File: config.mk
export PLATFORM = ihp-sg13g2
export DESIGN_NAME = regfile_sb
export DESIGN_NICKNAME = d
export VERILOG_FILES = /design/src/rtl/regfile_sb.sv
export SDC_FILE = /design/constraint.sdc
export NUM_CORES = 1
export LEC_CHECK = 0
export BUFFER_PORTS_ARGS = -buffer_cell sg13g2_buf_2
export CORE_UTILIZATION = 60
export CTS_CLUSTER_DIAMETER = 150
export CTS_CLUSTER_SIZE = 8
export DETAILED_ROUTE_END_ITERATION = 6
export GPL_ROUTABILITY_DRIVEN = 0
export PLACE_DENSITY = 0.84
export SLEW_MARGIN = 5
export SYNTH_ARGS = -nofsm -noshare
export SYNTH_HDL_FRONTEND = slang
export SYNTH_SLANG_ARGS = --single-unit
File: constraint.sdc
create_clock -name clock -period 1.26 [get_ports clock]
set_input_delay 0.063 -clock clock [delete_from_list [all_inputs] [get_ports clock]]
set_output_delay 0.063 -clock clock [all_outputs]
set_load 0.01 [all_outputs]
File: src/rtl/regfile_sb.sv
// Register file with per-register pending (scoreboard) bits and a clear-sweep FSM.
// Optional write-to-read forwarding is enabled with `define REGFILE_BYPASS_EN.
module regfile_sb #(
    parameter int DATA_W  = 16,
    parameter int ADDR_W  = 3,
    parameter int ZERO_R0 = 1
) (
    input  logic              clock,
    input  logic              reset,
    input  logic [ADDR_W-1:0] rs1_addr,
    input  logic [ADDR_W-1:0] rs2_addr,
    output logic [DATA_W-1:0] rs1_data,
    output logic [DATA_W-1:0] rs2_data,
    output logic              rs1_busy,
    output logic              rs2_busy,
    input  logic              wr_en,
    input  logic [ADDR_W-1:0] wr_addr,
    input  logic [DATA_W-1:0] wr_data,
    input  logic              claim_en,
    input  logic [ADDR_W-1:0] claim_addr,
    input  logic              clr_req,
    output logic              clr_busy,
    output logic              clr_done
);
    localparam int NREGS = 1 << ADDR_W;

    typedef enum logic [1:0] {IDLE, SWEEP, DONE} state_t;

    state_t                        state;
    logic [ADDR_W-1:0]             cnt;
    logic [NREGS-1:0][DATA_W-1:0]  regs;
    logic [NREGS-1:0]              pend;
    logic                          wr_ok;
    logic                          claim_ok;

    // R0 writes/claims are dropped so storage for R0 never leaves zero
    assign wr_ok    = wr_en    && (state == IDLE) && !((ZERO_R0 != 0) && (wr_addr    == '0));
    assign claim_ok = claim_en && (state == IDLE) && !((ZERO_R0 != 0) && (claim_addr == '0));

    always_ff @(posedge clock) begin
        if (reset) begin
            regs     <= '0;
            pend     <= '0;
            cnt      <= '0;
            state    <= IDLE;
            clr_busy <= 1'b0;
            clr_done <= 1'b0;
        end else begin
            case (state)
                IDLE: begin
                    if (wr_ok) begin
                        regs[wr_addr] <= wr_data;
                        pend[wr_addr] <= 1'b0;
                    end
                    // claim placed after write so a same-index claim wins
                    if (claim_ok)
                        pend[claim_addr] <= 1'b1;
                    if (clr_req) begin
                        state    <= SWEEP;
                        cnt      <= '0;
                        clr_busy <= 1'b1;
                    end
                end
                SWEEP: begin
                    regs[cnt] <= '0;
                    pend[cnt] <= 1'b0;
                    cnt       <= cnt + ADDR_W'(1);
                    if (cnt == ADDR_W'(NREGS - 1)) begin
                        state    <= DONE;
                        clr_done <= 1'b1;
                    end
                end
                DONE: begin
                    state    <= IDLE;
                    clr_busy <= 1'b0;
                    clr_done <= 1'b0;
                end
                default: begin
                    state    <= IDLE;
                    clr_busy <= 1'b0;
                    clr_done <= 1'b0;
                end
            endcase
        end
    end

    logic [1:0][ADDR_W-1:0] ra;
    logic [1:0][DATA_W-1:0] rd;
    logic [1:0]             rb;

    assign ra = {rs2_addr, rs1_addr};

    always_comb begin
        rd = '0;
        rb = '0;
        for (int p = 0; p < 2; p++) begin
            if ((ZERO_R0 != 0) && (ra[p] == '0)) begin
                rd[p] = '0;
                rb[p] = 1'b0;
            end else begin
                rd[p] = regs[ra[p]];
                rb[p] = pend[ra[p]];
`ifdef REGFILE_BYPASS_EN
                if (wr_ok && (wr_addr == ra[p])) begin
                    rd[p] = wr_data;
                    rb[p] = 1'b0;
                end
`endif
            end
        end
    end

    assign rs1_data = rd[0];
    assign rs2_data = rd[1];
    assign rs1_busy = rb[0];
    assign rs2_busy = rb[1];

endmodule
Word level (Yosys, flattened, before mapping)

Cells that the tools add are included.

Register bits: 143
Input port bits: 33
Output and inout port bits: 36
Word-level logic and storage cells: 95

$add $sub $neg: 1
Order comparisons: 8
Eq/ne operators: 5
Muxes and demuxes: 39
Bitwise operators: 9
Reductions and logical operators: 20

Operator list:

| operator                                            | count |
|---|---|
| case mux 128 bit (2 select lines)                   | 1 |
| bitwise AND 128 bit                                 | 1 |
| bitwise mux 128 bit                                 | 1 |
| two-way mux 128 bit                                 | 1 |
| NOT 128 bit                                         | 1 |
| binary-select mux 16 bit (select 3 bit)             | 2 |
| demux 16 bit (select 3 bit)                         | 2 |
| two-way mux 16 bit                                  | 6 |
| two-way mux 8 bit                                   | 4 |
| < comparator 3 x 4 -> 1 bit, second input constant  | 5 |
| bitwise AND 8 bit                                   | 2 |
| NOT 8 bit                                           | 2 |
| case mux 8 bit (2 select lines)                     | 1 |
| zero test 3 bit                                     | 4 |
| AND reduction 2 bit                                 | 5 |
| demux 1 bit (select 3 bit)                          | 3 |
| >= comparator 3 x 1 -> 1 bit, second input constant | 3 |
| two-way mux 1 bit                                   | 9 |
| OR 8 bit                                            | 1 |
| logical AND 1 bit                                   | 7 |
| binary-select mux 1 bit (select 3 bit)              | 2 |
| inequality test 2 bit, second input constant        | 3 |
| case mux 3 bit (2 select lines)                     | 1 |
| two-way mux 2 bit                                   | 2 |
| other kinds (10)                                    | 13 |

Depth between registers and ports, before layout

Gate-level depths: netlist of run 1.

Depth in word-level cells: 12
Mapped depth: 7
Depth with buffers taken out: 4

Worst setup path before layout of run 1

No wires, ideal clock.

Kind: register -> register
Start: register state[0]
End: register regs[21] in the netlist's numbering
Library setup time: 0.126 ns
Arrival time: 0.896 ns
Data required time: 1.134 ns
Setup slack: 0.238 ns
Stages on the path, launching flop included: 7
Buffers on the path: 2
Clock period less this slack: 1.022 ns
Cell sequence: dfrbpq_1 or2_1 buf_8 nor4_2 buf_8 nand2_2 a21oi_2

Word-level cells in the longest chain between the ends: 5

Ends and longest elaborated chain:

| element                                | line   | RTL |
|---|---|---|
| start: declaration                     | 29     | `state_t state;` |
| start signal: assignment               | 45     | `state <= IDLE;` |
| start signal: assignment               | 59     | `state <= SWEEP;` |
| start signal: assignment               | 69     | `state <= DONE;` |
| zero test 2 bit                        | 37, 49 |  |
| logical AND 1 bit (2 in a row)         | 37     | `assign wr_ok = wr_en && (state == IDLE) && !((ZERO_R0 != 0) && (wr_addr == '0));` |
| inequality test 2 bit (no source line) | -      |  |
| AND reduction 2 bit (no source line)   | -      |  |
| end signal: indexed assignment         | 52     | `regs[wr_addr] <= wr_data;` |
| end: declaration                       | 31     | `logic [NREGS-1:0][DATA_W-1:0] regs;` |

Several ways; a longest one is shown, not always the timed one.
A chain may end at the register's enable or synchronous reset.

Worst setup path after layout of run 1

Start: register state[0]
End: register regs[68] in the netlist's numbering

Same word-level chain as after synthesis.

==> impl_metrics.tcl, run 1 <==
set metrics [dict create \
    status "finished with violations" \
    failed_checks "max-fanout violations" \
    setup_viol 0 \
    start_util_pct 61.5 \
    cts_buffers 49 \
    finClkSkew_ns 0.00587 \
    crit_arrival_ns 1.45 \
    worst_pin_slew_ns 0.396 \
    io-pin-count 69 \
    min_to "regs[21]" \
    drc 0 \
    worstHoldPathType "in -> reg" \
    crit_chain "or2_2 -> buf_1 -> nor3_2 -> buf_1 -> nand2_1 -> a21oi_1" \
    htreeDepth 5 \
    num_rows 41 \
    dr_total_vias 8396 \
    rsz0062_at_grt "no" \
    coreArea_sq_mm 0.0245 \
    rrSetupSlack_ns 0.05 \
    preCtsSetupSlack_ns -0.00839 \
    antenna_found_initial 0 \
    slowest_delay_ns 0.21 \
    drive_gt1_share_pct 17.0 \
    postSynthAreaPerCell_sq_um 16.9 \
    syn_inst 891 \
    r2r_start "state[0]" \
    timing.fmax_mhz 829 \
    holdPathStages 4 \
    yosys_warnings 1 \
    crit_path_start "state[0]" \
    ir_worst_vdd_uv 12100 \
    diodes 0 \
    critPathKind "reg -> reg" \
    reg2reg_to "regs[68]" \
    grt_pass1_wl_mm 58.4 \
    stdcell_count 1212 \
    grt_max_degree 17 \
    wl_per_cell_um 32.2 \
    p_leak_uw 0.495 \
    die_h_um 193 \
    cts_root_buf "buf_8" \
    synth_seq_cells 139 \
    crit_path_start_kind "flop" \
    area_growth_pct 24.9 \
    register_area_sq_mm 0.00682 \
    crit_required_ns 1.50 \
    crit_top_cell "buf_1" \
    slew_headroom_pct 84.2 \
    drt_wl_total_mm 39.1 \
    critPathSlowestCell "dfrbpq_2" \
    final_nets 1236 \
    clockBufferDepth 3 \
    dp_hpwl_mm 27.3 \
    cts_sinks 139 \
    syn_area_sq_mm 0.0150 \
    overflow 0 \
    die_w_um 193 \
    finalHoldViolations 0 \
    seq_area_frac_synth_pct 45.3 \
    drv_cap 0 \
    p_per_area_mw_per_mm2 659 \
    clkTransAtPathRegs_ns 0.03 \
    ant_nets 0 \
    clock_latency_ns 0.37 \
    critical_path_peak_fanout 6 \
    die_area_sq_mm 0.0374 \
    hold_path.startpoint "wr_addr[2]" \
    layout_commonest_cell "tiehi" \
    multi_input_area_sq_mm 0.00713 \
    period_share_pct 95.7 \
    grt_pass1_vias 8044 \
    fin_crit_ns 1.21 \
    final_cell_mix "139 x tiehi, 135 x a21oi_1, 135 x dfrbpq_1" \
    setup_ws_ns 0.0541 \
    grt_usage_pct 14.0 \
    drv_fanout 1 \
    cp-end-kind "flop" \
    cts_tree "built" \
    r2r_cells 6 \
    port-buffer-count 68 \
    fillers 975 \
    ys_types 32 \
    avgViaCountPerCell 6.93 \
    tap_cells 0 \
    placedCellCount 1126 \
    maxSlewViolCount 0 \
    detail_route.first_pass.iterations 5 \
    drtIter0Drc 926 \
]
==> per-layer routing <==
layer / GRT usage (%) / routed length, um
Metal3: 20.0 / 15500
Metal4: 2.14 / 4180
Metal2: 35.7 / 19300
Metal5: 0 / 55
==> cells in the mapped netlist <==
cell | number | share of area, %
nand2_1 | 105 | 5.1
nor4_1 | 1 | 0.072
buf_4 | 20 | 1.9
nand2b_1 | 7 | 0.42
dfrbpq_1 | 139 | 45
and2_1 | 15 | 0.90
buf_8 | 2 | 0.31
nand3_1 | 118 | 7.1
nor2_2 | 3 | 0.22
nor4_2 | 1 | 0.14
a22oi_1 | 39 | 2.8
nand4_1 | 15 | 1.1
nor3_2 | 8 | 0.87
nor3_1 | 3 | 0.18
or3_1 | 1 | 0.084
o21ai_1 | 8 | 0.48
mux2_1 | 89 | 11
nor2_1 | 6 | 0.29
nand2_2 | 11 | 0.80
a21oi_1 | 137 | 8.3
buf_1 | 41 | 2.0
mux4_1 | 16 | 4.1
nor2b_1 | 11 | 0.66
and4_1 | 1 | 0.096
or4_1 | 1 | 0.096
inv_1 | 21 | 0.76
a21oi_2 | 11 | 1.1
or2_1 | 3 | 0.18
tiehi | 1 | 0.048
nor2b_2 | 1 | 0.084
a221oi_1 | 16 | 1.5
buf_2 | 40 | 2.4
==> metrics by stage <==
| step | hold slack [ns] | power, uW | cell area [sq um] | utilization [%] | setup TNS (ns) |
|---|---|---|---|---|---|
| 6_report | 0.0283 | 12400 | 18800 | 76.8 | 0 |
| 5_1_grt | 0.0207 | 12700 | 18800 | 76.8 | 0 |
| 4_1_cts | 0.00317 | 12300 | 18700 | 76.5 | 0 |
| 3_5_place_dp | 0.266 | 6880 | 16800 | 68.6 | -0.0131 |
| 3_3_place_gp | 0.264 | 6860 | 16800 | 68.6 | 0 |
| 2_1_floorplan | 0.182 | 6650 | 16100 | - | 0 |
==> repair_timing <==
| action | 4_1_cts | 5_1_grt |
|---|---|---|
| pin swaps | 0 | 5 |
| gates resized for setup | 2 | 13 |
| hold buffers | 22 | 0 |
| endpoints found under the hold margin | 120 | 0 |
| setup endpoints to repair | 7 | 69 |
| setup buffers | 0 | 4 |
==> final cells by class <==
type | instances | area share (%)
Clock inverter | 11 | 0.319
Tie cell | 139 | 5.37
Multi-Input combinational cell | 627 | 37.9
Sequential cell | 139 | 36.3
Inverter | 21 | 0.608
Clock buffer | 49 | 8.00
Timing Repair Buffer | 226 | 11.5
==> sequential cells by signal, summed over array words and instances, names as in the netlist <==
register	cells
regs	124
pend	8
cnt	3
state	2
clr_busy	1
clr_done	1
==> how the worst max path moves through the flow <==
stage                 to  slack [ns]
2_1_floorplan   regs[21]        0.24
3_3_place_gp    regs[78]        0.09
3_5_place_dp   regs[125]      -0.008
4_1_cts         regs[41]        0.02
5_1_grt         regs[68]     0.00004
6_report        regs[68]        0.05
==> worst max-delay path: cells and delay by family, from the launching register on <==
kind,cells,cell delay [ns]
buf+inv,2,0.31
simple gates,3,0.47
compound gates,1,0.08
flops,1,0.21
==> where the power goes <==
part           total [uW]  internal (uW)  switching [uW]
Combinational         808            339             468
Sequential           6120           6070            45.3
Clock                5470           3790            1680
Total               12400          10200            2190
==> cell families (layout without fill, tap and decap cells) <==
logic type	after synthesis	after routing	synth area share (%)
other	1	139	0.0482
flip-flops	139	139	45.3
buffers and inverters	124	307	7.39
AND/OR/NAND/NOR	311	311	18.4
multiplexers	105	105	14.8
AO/OA/AOI/OAI	211	211	14.2
Note: power is estimated with default switching activity, not from simulation.
==> run 2, diff against run 1 <==
clock period = 1.4 ns   (was 1.26 ns; I/O delays follow)
==> run 2 against run 1 <==
  * The run still ends with max-fanout violations unresolved
  * First-iteration DRC count up 3.5%
  * Register-to-register slack about the same
  * Total power down 10%
  * Count of clock-buffer cells in the layout unchanged
  * Final area down 0.29%
  * Maximum frequency down 10%
  * Sequential share of layout area up 0.067 points
  * Largest cell class unchanged
==> impl_metrics.tcl, run 2 (synthesis results as in run 1) <==
set metrics [dict create \
    status "finished with violations" \
    failed_checks "max-fanout violations" \
    final_cell_mix "139 x dfrbpq_1, 139 x tiehi, 137 x a21oi_1" \
    crit_top_cell "buf_1" \
    crit_buf_inv 2 \
    setup_ws_ns 0.0586 \
    r2r_start "state[0]" \
    cts_root_buf "buf_8" \
    fin_tns_setup_ns 0 \
    crit_required_ns 1.64 \
    rrSetupSlack_ns 0.06 \
    finalPower_uw 11100 \
    dr_total_vias 8303 \
    drv_fanout 1 \
    die_w_um 193 \
    ant_nets 0 \
    min_to "regs[48]" \
    drtIter0Drc 958 \
    whs_ns 0.107 \
    htreeDepth 5 \
    critical_path_peak_fanout 8 \
    hold_path.startpoint "wr_en" \
    internal-power_uw 9180 \
    largest_register_ffs 124 \
    grt_usage_pct 14.0 \
    holdPathStages 5 \
    crit_path_start_kind "flop" \
    sw_frac_of_total_pct 17.5 \
    die_area_sq_mm 0.0374 \
    grt_pass1_vias 8108 \
    finalHoldViolations 0 \
    period_share_pct 95.8 \
    p_sw_uw 1950 \
    worstHoldPathType "in -> reg" \
    fillers 958 \
    critPathTopFamily "simple AND/OR/NAND/NOR gates" \
    clock_latency_ns 0.38 \
    antenna_found_initial 0 \
    r2r_cells 6 \
    drv_cap 0 \
    critPathSlowestCell "dfrbpq_1" \
    register_area_sq_mm 0.00681 \
    area_growth_pct 24.6 \
    p_comb_share_pct 6.5 \
    diodes 0 \
    cts_sinks 139 \
    start_util_pct 61.5 \
    overflow 0 \
    rsz0062_at_grt "no" \
    fin_area_sq_mm 0.0187 \
    cp-end-kind "flop" \
    detail_route.first_pass.iterations 5 \
    slew_headroom_pct 83.3 \
    final_nets 1237 \
    multi_input_area_sq_mm 0.00712 \
    maxSlewViolCount 0 \
    crit_arrival_ns 1.58 \
    setup_viol 0 \
    clockPowerShare_pct 44.0 \
    grt_max_degree 17 \
    num_rows 41 \
    reg.largest.list "regs x124, pend x8, cnt x3" \
    crit_chain "or2_2 -> buf_1 -> nor3_2 -> buf_1 -> nand2_1 -> a21oi_1" \
    drt_wl_total_mm 38.5 \
    fin_crit_ns 1.34 \
    timing.fmax_mhz 745 \
    pwr-share-seq_pct 49.5 \
    p_leak_uw 0.498 \
    slowest_delay_ns 0.22 \
    ir_worst_vdd_uv 8230 \
    wl_per_cell_um 31.8 \
    clkTransAtPathRegs_ns 0.03 \
    worst_pin_slew_ns 0.419 \
    place_area_sq_mm 0.0168 \
    cts_buffers 49 \
    grt_pass1_wl_mm 58.7 \
    die_h_um 193 \
    drive_gt1_share_pct 14.9 \
    io-pin-count 69 \
    tap_cells 0 \
    preCtsSetupSlack_ns 0.132 \
    p_per_area_mw_per_mm2 593 \
    critPathKind "reg -> reg" \
    finClkSkew_ns 0.0102 \
    coreArea_sq_mm 0.0245 \
    drc 0 \
    port-buffer-count 68 \
    clockBufferDepth 3 \
    cts_tree "built" \
    avgViaCountPerCell 6.85 \
    reg2reg_to "regs[105]" \
    dp_hpwl_mm 27.7 \
    top_register "regs" \
]
[run 2: metrics by stage]
stage                     cells  utilization (%)
after CTS                  1212             76.5
after global routing       1213             76.6
after global placement     1128             68.6
after floorplan            1029                -
final                      1213             76.6
after detailed placement   1129             68.6
[run 2: per-layer routing]
| metal | GRT usage [%] | wire length [um] | part of all wire, % | up-vias |
|---|---|---|---|---|
| Metal5 | 0 | 82 | 0.21 | - |
| Metal4 | 2.15 | 4420 | 11 | 9 |
| Metal3 | 20.0 | 15500 | 40 | 630 |
| Metal2 | 35.7 | 18500 | 48 | 3846 |
| Metal1 | - | - | - | 3818 |
[run 2: layout make-up]
| class | count | area share (%) |
|---|---|---|
| Clock buffer | 49 | 8.02 |
| Sequential cell | 139 | 36.3 |
| Inverter | 21 | 0.610 |
| Multi-Input combinational cell | 627 | 38.0 |
| Tie cell | 139 | 5.38 |
| Clock inverter | 11 | 0.319 |
| Timing Repair Buffer | 227 | 11.3 |
[run 2: worst max-delay path by stage]
| stage | cells past startpoint | slack [ns] | startpoint | to |
|---|---|---|---|---|
| 6_report | 6 | 0.06 | state[0] | regs[105] |
| 2_1_floorplan | 6 | 0.38 | state[0] | regs[21] |
| 3_3_place_gp | 6 | 0.16 | state[0] | regs[58] |
| 4_1_cts | 6 | 0.02 | state[1] | regs[59] |
| 5_1_grt | 5 | 0.01 | cnt[2] | regs[123] |
| 3_5_place_dp | 6 | 0.13 | state[0] | regs[60] |
[run 2: worst register-to-register path, stage delays in order, from the launching register on]
cell	delay, ns
dfrbpq_1	0.22
or2_2	0.22
buf_1	0.16
nor3_2	0.17
buf_1	0.21
nand2_1	0.11
a21oi_1	0.10
[run 2: what timing repair did]
| item | in CTS | in global routing |
|---|---|---|
| setup buffers | 0 | 1 |
| setup endpoints to repair | 0 | 16 |
| hold buffers | 23 | 0 |
| hold endpoints to repair | 125 | 0 |
| resized for setup | 0 | 3 |
[run 2: power by group through the flow]
stage | clock network (uW) | registers (uW) | logic [uW]
floorplan | 0 | 5530 | 461
CTS | 4890 | 5500 | 695
detailed placement | 0 | 5540 | 647
finish | 4900 | 5500 | 724
global placement | 0 | 5540 | 634
global route | 5090 | 5500 | 770
==> run 3, diff against run 2 <==
ABC_AREA = 1   (was unset)
PLACE_DENSITY = 0.83   (was 0.84)
==> run 3 against run 2 <==
  * The run still ends with max-fanout violations unresolved
  * Highest routed layer unchanged
  * Maximum frequency up 3.0%
  * Count of clock-buffer cells in the layout is the same
  * Via count is 20% higher
  * Final cell count is 33% higher
  * Synthesized area rose by 14%
  * Sequential share of layout area fell by 2.1 points
  * Sequential power rose by 3%
  * Clock power grew 1%
  * Largest cell class unchanged
  * Total power up 4.6%
  * Worst setup slack improved by 0.039 ns
  * Critical path type unchanged
  * Non-clock buffer count up 19
==> impl_metrics.tcl, run 3 <==
set metrics [dict create \
    area_growth_pct 19.4 \
    drt_wl_total_mm 40.9 \
    place_area_sq_mm 0.0188 \
    clockBufferDepth 3 \
    overflow 0 \
    crit_path_start "state[0]" \
    port-buffer-count 68 \
    busiest_layer "Metal2" \
    die_area_sq_mm 0.0416 \
    p_leak_uw 0.583 \
    fillers 1336 \
    synth_ff_type "dfrbpq_1" \
    drive_gt1_share_pct 14.0 \
    hold_path.startpoint "claim_en" \
    use_metal3_pct 18.6 \
    ys_types 25 \
    crit_arrival_ns 1.55 \
    cp-end-kind "flop" \
    ir_worst_vdd_uv 17100 \
    finalHoldViolations 0 \
    r2r_start "state[0]" \
    cts_root_buf "buf_8" \
    rsz0062_at_grt "no" \
    io-pin-count 69 \
    finClkSkew_ns 0.00490 \
    synth.most_common_cell "nand3_1" \
    detail_route.first_pass.iterations 5 \
    critPathKind "reg -> reg" \
    metal2_length_mm 20.8 \
    metal3_length_mm 16.5 \
    synth_seq_cells 143 \
    start_util_pct 61.2 \
    final_cell_mix "231 x nand3_1, 226 x nand2_1, 168 x a21oi_1" \
    stdcell_count 1615 \
    wl_per_cell_um 25.3 \
    die_w_um 204 \
    ys_top_cells_by_count "231 x nand3_1, 226 x nand2_1, 168 x a21oi_1" \
    tap_cells 0 \
    fin_crit_ns 1.30 \
    top_register "regs" \
    grt_max_degree 17 \
    metal2_usage_pct 34.7 \
    dp_hpwl_mm 31.5 \
    critPathSlowestCell "nor2b_1" \
    grt_usage_pct 13.1 \
    cts_sinks 143 \
    p_per_area_mw_per_mm2 568 \
    die_h_um 204 \
    netlist.area_leader.share_pct 40.8 \
    setup_viol 0 \
    grt_pass1_wl_mm 63.4 \
    reg.largest.list "regs x128, pend x8, cnt x3" \
    rrSetupSlack_ns 0.1 \
    fin_tns_setup_ns 0 \
    finalPower_uw 11600 \
    timing.fmax_mhz 768 \
    yosys_warnings 1 \
    slew_headroom_pct 79.4 \
    slowest_delay_ns 0.42 \
    clock_latency_ns 0.37 \
    grt_pass1_vias 9477 \
    largest_register_ffs 128 \
    crit_path_start_kind "flop" \
    cts_tree "built" \
    drc 0 \
    period_share_pct 93.0 \
    crit_required_ns 1.64 \
    num_rows 44 \
    drv_fanout 1 \
    seq_area_frac_synth_pct 40.8 \
    crit_chain "inv_4 -> nor2_2 -> buf_1 -> nor2b_1 -> nand2_1 -> a21oi_2" \
    placedCellCount 1541 \
    cts_buffers 49 \
    clkTransAtPathRegs_ns 0.03 \
    dr_total_vias 9975 \
    diodes 0 \
    metal4WireLength_mm 3.51 \
    htreeDepth 5 \
    critical_path_peak_fanout 7 \
    drtIter0Drc 650 \
    final_nets 1635 \
    failed_checks "max-fanout violations" \
    avgViaCountPerCell 6.18 \
    syn_area_sq_mm 0.0172 \
    syn_inst 1291 \
    status "finished with violations" \
    ant_nets 0 \
    drv_cap 0 \
    worst_pin_slew_ns 0.517 \
    fin_area_sq_mm 0.0205 \
    layout_commonest_cell "nand3_1" \
    coreArea_sq_mm 0.0280 \
    cts_resized 0 \
    use_metal4_pct 0.942 \
    worstHoldPathType "in -> reg" \
    postSynthAreaPerCell_sq_um 13.3 \
    antenna_found_initial 0 \
    maxSlewViolCount 0 \
    yosys-top-cells-area "dfrbpq_1 41%, nand3_1 12%, nand2_1 9.6%, a21oi_1 8.9%, o21ai_1 5.5%" \
    synth.largest_area_cell "dfrbpq_1" \
    post-route-util_pct 73.1 \
]
[run 3: changes by cell type after synthesis, moves of 16 or more]
| cell | change |
|---|---|
| mux2_1 | -89 |
| nand2_1 | +121 |
| nor2b_1 | +41 |
| a21oi_1 | +31 |
| a22oi_1 | -38 |
| o21ai_1 | +96 |
| a21oi_2 | +49 |
| nor3_1 | +22 |
| mux4_1 | -16 |
| a221oi_1 | -16 |
| nand3_1 | +113 |
| buf_1 | +22 |
| inv_1 | +93 |
[run 3: routing by layer]
metal | vias to the layer above | part of all wire (%)
Metal1 | 4900 | -
Metal2 | 4536 | 51
Metal5 | - | 0.19
Metal3 | 525 | 40
Metal4 | 14 | 8.6
[run 3: per-stage QoR]
step / setup slack, ns / hold WS (ns)
floorplan: 0.393 / 0.188
global placement: 0.143 / 0.281
detailed placement: 0.0841 / 0.279
CTS: 0.0546 / 0.00697
global route: 0.0132 / 0.0359
finish: 0.0975 / 0.0326
[run 3: cell type report]
cell class	count	area, sq um	area share, %
clock buffer	49	1500	7.34
clock inverter	15	81.6	0.399
inverter	123	704	3.44
multi-input combinational	896	8080	39.4
sequential	143	7010	34.2
tie	143	1040	5.07
timing repair buffer	246	2070	10.1
[run 3: logic make-up after synthesis]
logic type             synth area share [%]
AOI/OAI and AO/OA                      19.5
buffers and inverters                  12.0
DFF                                    40.8
other                                0.0423
and+or+nand+nor                        27.6
[run 3: report_power, final]
part,switching (uW),internal [uW]
clock,1540,3420
combinational,669,347
sequential,30.1,5620
total,2240,9390
[run 3: critical path: cells and delay by family, from the launching register on]
kind	cells	cell delay (ns)
buffers and inverters	2	0.18
and+or+nand+nor	3	0.69
DFF	1	0.20
AOI/OAI and AO/OA	1	0.11
[run 3: final timing paths]
check | depth (start not counted) | end
setup / recovery | 6 | regs[47]
hold / removal | 5 | pend[1]
setup reg to reg | 6 | regs[47]
hold reg to reg | 2 | regs[15]
[run 3: repair_timing]
item,4_1_cts,5_1_grt
setup endpoints to repair,0,39
hold endpoints to repair,8,0
hold buffers,5,0
setup buffers,0,5
